### config.mk
export PLATFORM = asap7
export DESIGN_NAME = mul_issue
export DESIGN_NICKNAME = d
export VERILOG_FILES = /design/src/rtl/mul_issue.sv
export SDC_FILE = /design/constraint.sdc
export NUM_CORES = 1
export LEC_CHECK = 0
export ABC_AREA = 1
export BUFFER_PORTS_ARGS = -buffer_cell BUFx4_ASAP7_75t_R
export CAP_MARGIN = 20
export CELL_PAD_IN_SITES_DETAIL_PLACEMENT = 0
export CELL_PAD_IN_SITES_GLOBAL_PLACEMENT = 1
export CORE_MARGIN = 2
export CORE_UTILIZATION = 33
export CORNER = TC
export DETAILED_ROUTE_END_ITERATION = 6
export PLACE_DENSITY_LB_ADDON = 0.1
export RECOVER_POWER = 100
export SYNTH_ARGS = -nofsm -noshare
export SYNTH_HDL_FRONTEND = slang
export SYNTH_SLANG_ARGS = --single-unit
export TNS_END_PERCENT = 10
### constraint.sdc
# times in ps, capacitances in fF
create_clock -name clk -period 265 [get_ports clk]
set_input_delay 26.5 -clock clk [delete_from_list [all_inputs] [get_ports clk]]
set_output_delay 26.5 -clock clk [all_outputs]
set_load 5 [all_outputs]
### src/rtl/mul_issue.sv
// Issue stage for an external two-cycle multiplier: operand setup, result tag tracking,
// credit-limited request acceptance and an in-order response FIFO.
module mul_issue #(
    parameter int FIFO_DEPTH = 2
) (
    input  logic        clk,
    input  logic        reset,
    input  logic        pause,
    input  logic        flush,
    input  logic        req_valid,
    output logic        req_ready,
    input  logic [1:0]  req_op,
    input  logic [31:0] req_rs1,
    input  logic [31:0] req_rs2,
    input  logic [4:0]  req_rd,
    output logic        mul_en,
    output logic        mac_low,
    output logic        mac_high,
    output logic [32:0] din1,
    output logic [32:0] din2,
    input  logic [31:0] dlout,
    input  logic [31:0] dhout,
    input  logic        vldout,
    input  logic        vhdout,
    output logic        rsp_valid,
    input  logic        rsp_ready,
    output logic [31:0] rsp_data,
    output logic [4:0]  rsp_rd,
    output logic        busy
);

    localparam int AW = (FIFO_DEPTH > 1) ? $clog2(FIFO_DEPTH) : 1;
    localparam int CW = $clog2(FIFO_DEPTH + 1);

    localparam logic [1:0] OP_MUL    = 2'b00;
    localparam logic [1:0] OP_MULH   = 2'b01;
    localparam logic [1:0] OP_MULHSU = 2'b10;

    // tag pipe: stage 1 holds any issued op, stage 2 only high ops still awaiting vhdout
    logic        t1_v;
    logic        t1_hi;
    logic [4:0]  t1_rd;
    logic        t2_v;
    logic [4:0]  t2_rd;

    logic [36:0]   mem [FIFO_DEPTH];
    logic [AW-1:0] wr_ptr;
    logic [AW-1:0] rd_ptr;
    logic [CW-1:0] count;

    logic          high_req;
    logic          issue;
    logic          sgn1;
    logic          sgn2;
    logic [CW:0]   credits_used;
    logic          push_lo;
    logic          push_hi;
    logic          push;
    logic          do_push;
    logic          pop;
    logic          full;
    logic [36:0]   push_word;
    logic [36:0]   head;

    function automatic logic [AW-1:0] ptr_inc(input logic [AW-1:0] p);
        return (p == AW'(FIFO_DEPTH - 1)) ? '0 : p + AW'(1);
    endfunction

    always_comb begin
        high_req     = (req_op != OP_MUL);
        credits_used = {1'b0, count} + (CW+1)'(t1_v) + (CW+1)'(t2_v);
        // a MUL right behind a high op would return its low result alongside the high one
        req_ready    = !reset && !pause && !flush
                       && (credits_used < (CW+1)'(FIFO_DEPTH))
                       && !(t1_v && t1_hi && !high_req);
        issue        = req_valid && req_ready;
        mul_en       = issue;
        mac_low      = issue && !high_req;
        mac_high     = issue && high_req;
        sgn1         = (req_op == OP_MULH) || (req_op == OP_MULHSU);
        sgn2         = (req_op == OP_MULH);
        din1         = issue ? {sgn1 & req_rs1[31], req_rs1} : '0;
        din2         = issue ? {sgn2 & req_rs2[31], req_rs2} : '0;
    end

    always_comb begin
        push_lo   = vldout && !pause && t1_v && !t1_hi;
        push_hi   = vhdout && !pause && t2_v;
        push      = push_lo || push_hi;
        push_word = push_hi ? {dhout, t2_rd} : {dlout, t1_rd};
        full      = (count == CW'(FIFO_DEPTH));
        rsp_valid = (count != '0);
        pop       = rsp_valid && rsp_ready;
        do_push   = push && (!full || pop);
        head      = mem[rd_ptr];
        rsp_data  = rsp_valid ? head[36:5] : '0;
        rsp_rd    = rsp_valid ? head[4:0]  : '0;
        busy      = t1_v || t2_v || rsp_valid;
    end

    always_ff @(posedge clk) begin
        if (reset || flush) begin
            t1_v  <= 1'b0;
            t1_hi <= 1'b0;
            t1_rd <= '0;
            t2_v  <= 1'b0;
            t2_rd <= '0;
        end else if (!pause) begin
            t1_v  <= issue;
            t1_hi <= high_req;
            t1_rd <= req_rd;
            t2_v  <= t1_v && t1_hi;
            t2_rd <= t1_rd;
        end
    end

    always_ff @(posedge clk) begin
        if (reset || flush) begin
            wr_ptr <= '0;
            rd_ptr <= '0;
            count  <= '0;
        end else begin
            if (do_push) wr_ptr <= ptr_inc(wr_ptr);
            if (pop)     rd_ptr <= ptr_inc(rd_ptr);
            case ({do_push, pop})
                2'b10:   count <= count + CW'(1);
                2'b01:   count <= count - CW'(1);
                default: count <= count;
            endcase
        end
    end

    always_ff @(posedge clk) begin
        if (do_push && !reset && !flush) mem[wr_ptr] <= push_word;
    end

endmodule

==> results.md, run 1 <==
* Most common cell after layout, fill and taps aside: BUFx4
* Status: finished, violations left
* Clock sink count at around 90
* CP Cell Sequence: INVx2, NAND2x1, OAI21x1, NOR2x2, BUFx3, BUFx16f, AND3x1, BUFx6f
* WL/cell at around 2.4 um
* Routed wl M4 at approximately 360 um
* XOR/XNOR share of the synthesized area at about 1.0%
* Antenna Violating Nets Remaining at 0
* Drt via density at about 6.6
* Core area at between 200 and 250 sq um
* PD cells at roughly 8500 nW/um^2
* DRC at 0
* Adder-Cell Fraction of Synth Area at 0%
* Max-cap viol count at 0
* Final nets at roughly 1,100
* Cell Area, Placed at ~110 sq um
* Multi-input gate area in the final layout at 43.00 sq um
* Die Height at approximately 19 um
* CP max FO at 31
* Clock skew at about 5.4 ps
* Setup TNS Final at -5605 ps
* Vias at 6,977
* Pre-antenna DRT Iters at 4
* Slowest stage cell, crit path: DFFHQNx1
* Pre-CTS worst setup slack at -0.9157 ps
* Tmin final at ~340 ps
* Slew Limit Fails at 0
* CP Data Arrival Time at slightly above 300 ps
* Starting Density at approximately 34%
* Port Buffers at 251
* Total global-route track usage at under 10%
* Antenna Diode Count at 0
* WL final at between 2000 and 3000 um
* Final HPWL from detailed placement at between 1500 and 2000 um
* M3 Wirelength at 1094 um
* Post-synthesis compound-gate area fraction at roughly a third
* Clock buffer depth at 2
* Row count at 56
* Wl on M2 at ~870 um
* Most frequent cells in the layout: BUFx4, AO21x1, BUFx6f, DFFHQNx1, OAI21x1
* Fillers at 1,257
* H-tree Lvls at 3
* Synthesis Warnings at 1
* Vias in the first global route at slightly below 7,000
* First-pass GRT wire length at roughly 3800 um
* Root buf cell: BUFx4
* Worst path required time at 239 ps
* Slew HR at about 58%
* Setup crit start kind: flop
* Die area at between 300 and 400 sq um
* Chip width at ~19 um
* # placed instances at around 980
* Leak Pwr at approximately 140 nW
* Reg area at 26.86 sq um
* Layout cell share with drive strength beyond 1 at 48.26%
* CP endpoint kind: output pin
* Synthesized instance count at between 600 and 700
* Final hold viol count at 0
* Total gr overflow at 0
* Layout area overhead at 52.60%
* RSZ-0062 raised after global routing: true
* Critical path class: flop to output pin
* TritonCTS clock tree: done
* Max layer used: M5
* Fin area at 117.8 sq um
* Post-synthesis cell type count at 25
* Seq cells post-synth at 92
* Fin crit share at 126.6%
* Max frequency at between 2000 and 3000 MHz
* Synthesized area at 77.17 sq um
* Seq/Total Area, Yosys at roughly a third
* Simple-Gate Fraction of Synth Area at between 20% and 30%
* Worst-Margin Slew at approximately 130 ps
* Ports at 252
* Syn nets at ~780
* WP buf/inv at 4
* Synthesized area per cell at roughly 0.12 sq um
* Setup violations, final at roughly 110
* Largest net degree at the start of global routing at 57
* Clock Latency Late Sink at roughly 67 ps
* Initial drt markers at around 140
* Hold/Removal Path Class: input port to flop
* Setup ws final at -70.52 ps
* Worst-path clk slew at roughly 30 ps
* Total CTS buffers at 9
* Main combinational cell family by area after synthesis: compound AO/OA/AOI/OAI gates
* CP max stage delay at approximately 69 ps
* Post-Route Utilization at slightly above 50%
* Final Non-Filler Cells at approximately 1,100
* Placer Congestion at between 0.5 and 0.6
* Top Family by Delay on Critical Path: buffers and inverters
* Failing checks: negative setup slack
* Maximum vdd drop at 0.003522 V
-- layout make-up --
class | instances | area share, %
multi-input combinational | 432 | 36.51
inverter | 56 | 2.117
tap | 112 | 2.773
timing repair buffer | 351 | 34.03
clock buffer | 11 | 0.9781
sequential | 92 | 22.81
clock inverter | 5 | 0.7800
-- per-stage QoR --
| stage | total power, mW | hold WS [ps] |
|---|---|---|
| floorplan | 0.6560 | 37.70 |
| detailed placement | 0.7487 | 51.71 |
| CTS | 1.001 | 0.02442 |
| finish | 0.9986 | 3.107 |
| global route | 1.031 | 0.3717 |
| global placement | 0.7454 | 51.23 |
-- tightest hold or removal path, cell delays in order --
cell and delay [ps]:
BUFx4 22, AO21x1 19, OAI21x1 10, OAI21x1 9
-- path summary, 6_finish.rpt --
path | start | depth (start not counted) | slack (ps) | to
worst max-delay path | t1_v$_SDFFE_PP0N_ | 8 | -71 | din1[10]
worst min-delay path | dlout[18] | 4 | 3 | mem[0][23]$_DFFE_PP_
worst max register to register | t2_v$_SDFFE_PP0N_ | 7 | 9 | mem[1][3]$_DFFE_PP_
worst min register to register | t2_rd[3]$_SDFFE_PP0N_ | 1 | 51 | t2_rd[3]$_SDFFE_PP0N_
-- registers in the layout, indices dropped and copies added (netlist names), 2 cells and up, named ones only --
register  count
mem          74
t2_rd         5
t1_rd         5
count         2
-- repair_timing --
action	4_1_cts	5_1_grt
setup buffers	0	6
pin swaps	56	9
hold buffers	51	5
gates cloned	1	2
endpoints found under the hold margin	37	5
endpoints found under the setup margin	114	175
resized for setup	192	9
-- Yosys cell counts (all sizes together) --
cell type	count	area (sq um)
XOR2	4	0.6415
BUF	61	5.322
NAND2	52	4.782
AOI22	1	0.1458
OAI21	73	8.515
AND3	67	5.861
XNOR2	1	0.1604
AND2	8	0.6998
OA21	8	0.8165
OR2	1	0.08748
AOI21	9	1.050
OA211	42	4.899
INV	56	2.449
NOR3	1	0.1604
NAND3	1	0.1604
AO21	115	10.07
DFFHQN	92	26.83
NOR2	49	4.520
-- report_power, final --
part,leakage (nW),total [mW],internal (mW),switching [mW]
Sequential,20.4,0.486,0.463,0.0232
Combinational,119,0.271,0.156,0.115
Clock,1.96,0.241,0.0872,0.154
-- layer usage --
metal	GRT usage [%]	up-vias
M2	14.80	3619
M3	14.61	412
M1	-	2771
M6	0	0
M7	0	-
M5	3.623	0
M4	6.309	175
-- cell families after synthesis --
family                 after synthesis
AO/OA/AOI/OAI                      248
XOR/XNOR                             5
buffers and inverters              117
flip-flops                          92
AND/OR/NAND/NOR                    179
No activity file was read; power rests on OpenSTA's default activity.
==> inputs of run 2 (changes only) <==
- ABC_AREA: 1 -> not set
- ABC_CLOCK_PERIOD_IN_PS: not set -> 265
- CORE_UTILIZATION: 33 -> 36
==> results.md, run 2 <==
* Multi-input gate area in the final layout at 55.54 sq um
* Synthesized area per cell at 0.1380 sq um
* R2r endpoint: mem[0][9]$_DFFE_PP_
* Post-synthesis cell type count at 31
* Slew HR at -22.61%
* Slew Limit Fails at 127
* CP Cell Sequence: AO21x1, AND4x1, AND4x2, BUFx6f, BUFx12f, AND3x1, BUFx6f
* Internal Power at 0.7358 mW
* Total power at ~1 mW
* Final Non-Filler Cells at between 1,000 and 1,500
* H-tree Lvls at 3
* Syn nets at between 800 and 900
* Hold/Removal Path Class: input port to flop
* Switching Fraction at between 20% and 30%
* Clock skew at about 4.3 ps
* CP endpoint kind: output pin
* WP buf/inv at 3
* First-pass GRT wire length at around 4200 um
* Core area at around 260 sq um
* Tmin final at about 340 ps
* Most frequent cells after synthesis: DFFHQNx1, INVx1, OA21x2, AO31x2, OA211x2
* Seq cells post-synth at 92
* CP max stage delay at between 50 and 60 ps
* Number of flip-flops in the largest register at 74
* Worst hold stages at 3
* Layout cell share with drive strength beyond 1 at ~65%
* Root buf cell: BUFx4
* Setup crit start kind: flop
* WL/cell at approximately 2.8 um
* Fin crit share at 129.0%
* Synthesized instance count at between 600 and 700
* Setup ws final at -76.93 ps
* Most frequent CP cell: BUFx6f
* FFs w/ async S/R, synth at 0%
* Placer Congestion at around 0.54
* Slowest stage cell, crit path: DFFHQNx1
* Antenna Diode Count at 0
* Setup violations, final at about 180
* Primary FF master, synth: DFFHQNx1
* Critical path class: flop to output pin
* Fin area at ~130 sq um
* Top Registers: mem: 74 flops, t1_rd: 5 flops, t2_rd: 5 flops
* Status: finished, violations left
* Worst-path clk slew at between 20 and 30 ps
* CP Data Arrival Time at between 300 and 400 ps
* Port Buffers at between 200 and 300
* Final hold viol count at 0
* Clock buffer depth at 2
* Most common cell after layout, fill and taps aside: BUFx4
* Synthesis Warnings at 1
* Chip width at roughly 20 um
* Initial drt markers at between 150 and 200
* Antenna Violating Nets Remaining at 0
* Clock share of power at around a quarter
* Starting Density at a little under two fifths
* Pre-antenna DRT Iters at 4
* TritonCTS clock tree: done
* Synthesized area at between 90 and 100 sq um
* Worst R2R Start: t2_v$_SDFFE_PP0N_
* Reg area at between 20 and 30 sq um
* Worst path required time at approximately 240 ps
* Clock Latency Late Sink at 65 ps
* Vias at between 7,000 and 8,000
* Clock sink count at ~90
* Cell Area, Placed at 119.9 sq um
* Top Family by Delay on Critical Path: simple AND/OR/NAND/NOR gates
* Synth area leader: DFFHQNx1
* Row count at just under 60
* Failing checks: max-slew violations, negative setup slack
* Reg power frac at between 40% and 50%
* Die Height at ~20 um
* Post-synth top area share at between 20% and 30%
* NetSw at roughly 0.26 mW
* Fillers at between 1,000 and 1,500
* Cell with the most instances after synthesis: DFFHQNx1
* R2R depth at 6
* Final nets at ~1,100
* Largest net degree at the start of global routing at 127
* Ports at approximately 250
* Die area at about 410 sq um
* Leak Pwr at around 160 nW
* Max frequency at between 2000 and 3000 MHz
* Worst reg2reg setup slack at -15 ps
* Final HPWL from detailed placement at about 2100 um
* Total gr overflow at 0
* Total global-route track usage at 8.121%
* WL final at around 2900 um
* Combinational power share at around a quarter
* Drt via density at just over 7
* Reg with most FFs: mem
* Max-cap viol count at 0
* Vias in the first global route at about 7,300
* Worst Hold Launch: rsp_ready
* PD cells at a little under 8000 nW/um^2
* Most frequent cells in the layout: BUFx4, DFFHQNx1, INVx1, OA21x2, AO31x2
* Worst-Margin Slew at about 390 ps
* DRC at 0
* Maximum vdd drop at 0.003403 V
* # placed instances at 1,014
* Layout area overhead at 34.76%
* RSZ-0062 raised after global routing: true
* Total CTS buffers at 9
* CP max FO at 12
* Seq/Total Area, Yosys at 28.37%
* Main area contributors after synthesis: DFFHQNx1, AO31x2, OA21x2
run 2: cell types whose count changed in the layout (fill, tap and decap cells not counted), moves of 36 or more:
cell | previous run | this run
OA21x2 | 8 | 77
AND4x1 | 0 | 40
NOR2x1 | 43 | 0
AO31x2 | 0 | 74
OAI21x1 | 73 | 2
INVx1 | 53 | 89
AND2x4 | 2 | 54
AND3x1 | 58 | 5
AO21x1 | 114 | 34
BUFx2 | 57 | 7
run 2: how the worst max path moves through the flow:
stage / startpoint / end / cells past startpoint
2_1_floorplan: count[0]$_SDFFE_PP0P_ / din2[32] / 6
3_3_place_gp: t1_v$_SDFFE_PP0N_ / din1[0] / 6
3_5_place_dp: t1_v$_SDFFE_PP0N_ / din1[0] / 6
4_1_cts: t2_v$_SDFFE_PP0N_ / din1[18] / 7
5_1_grt: t1_v$_SDFFE_PP0N_ / mac_low / 7
6_report: t2_v$_SDFFE_PP0N_ / mac_low / 7
run 2: timing repair:
item	4_1_cts	5_1_grt
cloned	5	2
setup buffers	2	0
endpoints found under the setup margin	110	177
pin swaps	9	17
hold buffers	1	0
endpoints found under the hold margin	1	0
gates resized for setup	91	69
run 2: worst register-to-register path: cells and delay by family, from the launching register on:
kind	cells	stage delay (ps)
compound gates	3	133
buf+inv	3	78
flops	1	58
run 2: layer usage:
metal,part of all wire (%),wire length (um),up-vias,global-route usage [%]
M7,0,0,-,0
M6,0,0,6,0
M5,12,334,6,5.489
M4,8.4,242,233,3.242
M3,47,1341,479,15.85
M2,33,965,3935,15.41
M1,-,-,2846,-
run 2: logic make-up after synthesis:
family / after synthesis / synth area share (%)
compound gates: 249 / 37.64
simple gates: 176 / 20.52
buf+inv: 167 / 13.29
flops: 92 / 28.37
xor+xnor: 1 / 0.1696
run 2: per-stage QoR:
stage,hold slack [ps],setup slack [ps],utilization [%],TNS [ps]
global route,3.170,-88.48,49.54,-12065
floorplan,33.48,6.002,-,0
finish,5.876,-76.93,49.54,-10272
CTS,2.565,-82.40,48.82,-6814
detailed placement,63.05,-14.17,46.61,-590.5
global placement,63.27,-13.00,46.61,-515.9
run 2: power by group through the flow:
stage                     Combinational [mW]  Sequential (mW)  Clock, mW
final                                  0.258            0.476      0.258
after global routing                   0.268            0.477      0.274
after CTS                              0.256            0.476      0.264
after detailed placement               0.247            0.494          0
after global placement                 0.244            0.493          0
after floorplan                        0.167            0.492          0
run 2: area by class of cell:
type                    instances  area share (%)
multi-input cells             426           43.59
repair buffers                297           28.06
flip-flops and latches         92           21.07
inverters                      91           3.147
well taps                     118           2.701
clock buffers                  16           1.442
==> inputs of run 3 (changes only) <==
- REMOVE_ABC_BUFFERS: not set -> 1
- TNS_END_PERCENT: 10 -> not set
==> results.md, run 3 (same netlist as run 2, synthesis figures left out) <==
* Worst-path clk slew at 28 ps
* Slew HR at between 20% and 30%
* Fin area at between 100 and 150 sq um
* Critical path class: flop to output pin
* Layout cell share with drive strength beyond 1 at 66.39%
* Max frequency at 2890 MHz
* Total global-route track usage at 8.617%
* Antenna Diode Count at 0
* WL final at about 3100 um
* Switching Fraction at approximately a quarter
* Number of flip-flops in the largest register at 74
* M3 Wirelength at ~1300 um
* Initial drt markers at 153
* Starting Density at 36.76%
* Tmin final at about 350 ps
* # placed instances at approximately 1,000
* Vias in the first global route at a little under 8,000
* Port Buffers at roughly 250
* H-tree Lvls at 3
* NetSw at between 0.2 and 0.3 mW
* Maximum vdd drop at between 0.003 and 0.004 V
* CP endpoint kind: output pin
* Final Non-Filler Cells at 1,082
* Die Height at between 20 and 25 um
* Fillers at 1,268
* Cell Area, Placed at about 120 sq um
* Slew Limit Fails at 0
* Clock Latency Late Sink at roughly 67 ps
* Status: finished, violations left
* Top Registers: mem: 74 flops, t1_rd: 5 flops, t2_rd: 5 flops
* Wl on M2 at between 1000 and 1500 um
* Clock buffer depth at 2
* Setup ws final at -81.02 ps
* Core area at roughly 260 sq um
* Layout area overhead at 45.64%
* Most frequent cells in the layout: BUFx4, BUFx6f, DFFHQNx1, INVx1, OA21x2
* Die area at roughly 400 sq um
* Pre-antenna DRT Iters at 4
* Reg with most FFs: mem
* Largest net degree at the start of global routing at 53
* First-pass GRT wire length at 4440 um
* Root buf cell: BUFx4
* Reg power frac at a little over two fifths
* Max layer used: M5
* Final HPWL from detailed placement at ~2100 um
* Setup crit start kind: flop
* Fin crit share at 130.6%
* Vias at roughly 7,600
* Ports at ~250
* Worst path required time at roughly 240 ps
* CP Data Arrival Time at about 320 ps
* Final nets at between 1,000 and 1,500
* Failing checks: negative setup slack
* CP max FO at 5
* Placer Congestion at roughly 0.60
* Max-cap viol count at 0
* Clock skew at 4.297 ps
* Routed wl M4 at 498 um
* Combinational power share at 24.7%
* PD cells at 7850 nW/um^2
* Setup TNS Final at -8493 ps
* Chip width at 20.21 um
* Total gr overflow at 0
* WL/cell at 2.822 um
* Setup violations, final at between 150 and 200
* Row count at slightly below 60
* Final hold viol count at 0
* Drt via density at around 7.0
* Most common cell after layout, fill and taps aside: BUFx4
* Internal Power at 0.8055 mW
* DRC at 0
* Clock sink count at slightly above 90
* Hold/Removal Path Class: input port to flop
* Leak Pwr at 183.3 nW
* Clock share of power at a little under a third
* RSZ-0062 raised after global routing: true
* TritonCTS clock tree: done
* Total CTS buffers at 9
* Antenna Violating Nets Remaining at 0
* Worst-Margin Slew at ~240 ps
[run 3: per-layer routing]
layer / global-route usage, % / vias up
M6: 0 / 0
M5: 3.046 / 0
M7: 0 / -
M2: 16.49 / 4058
M3: 15.90 / 479
M4: 7.176 / 115
M1: - / 2930
[run 3: timing repair]
item	CTS	global route
setup buffers	23	5
endpoints found under the setup margin	165	186
resized for setup	208	132
hold endpoints to repair	2	0
pin swaps	23	69
cloned	18	2
hold buffers	2	0
[run 3: worst max-delay path: stages, from the launching register on]
cell      delay, ps
DFFHQNx1         63
AO21x1           21
AND4x1           32
AND4x2           45
BUFx12f          25
BUFx12f          19
AND3x4           27
BUFx6f           19
[run 3: final cells by class]
type	count	area (sq um)	share of cell area [%]
inverter	91	4.024	2.922
clock buffer	14	2.420	1.758
clock inverter	2	0.1750	0.1271
sequential	92	26.84	19.49
tap	118	3.441	2.499
timing repair buffer	339	44.51	32.32
multi-input combinational	426	56.29	40.88
[run 3: path summary, 6_finish.rpt]
path                         start                   to  slack (ps)  cells past startpoint
min                          flush  wr_ptr$_SDFFE_PP0P_           7                      4
max reg2reg  count[1]$_SDFFE_PP0P_  mem[1][7]$_DFFE_PP_         -25                      9
min reg2reg    wr_ptr$_SDFFE_PP0P_  wr_ptr$_SDFFE_PP0P_          70                      2
max          count[0]$_SDFFE_PP0P_              mac_low         -81                      7
[run 3: power groups by stage]
stage	registers, mW	logic, mW	clock network, mW
finish	0.476	0.267	0.338
global route	0.478	0.278	0.353
CTS	0.476	0.257	0.341
detailed placement	0.494	0.248	0
global placement	0.493	0.245	0
floorplan	0.492	0.150	0
[run 3: per-stage QoR]
step | utilization, % | power, mW | setup WS, ps | hold slack [ps]
6_report | 53.54 | 1.081 | -81.02 | 6.588
3_5_place_dp | 46.83 | 0.7425 | -12.73 | 64.17
4_1_cts | 51.71 | 1.074 | -86.89 | 4.025
3_3_place_gp | 46.83 | 0.7385 | -12.98 | 63.05
2_1_floorplan | - | 0.6415 | -596.0 | 33.48
5_1_grt | 53.54 | 1.108 | -94.30 | 2.788
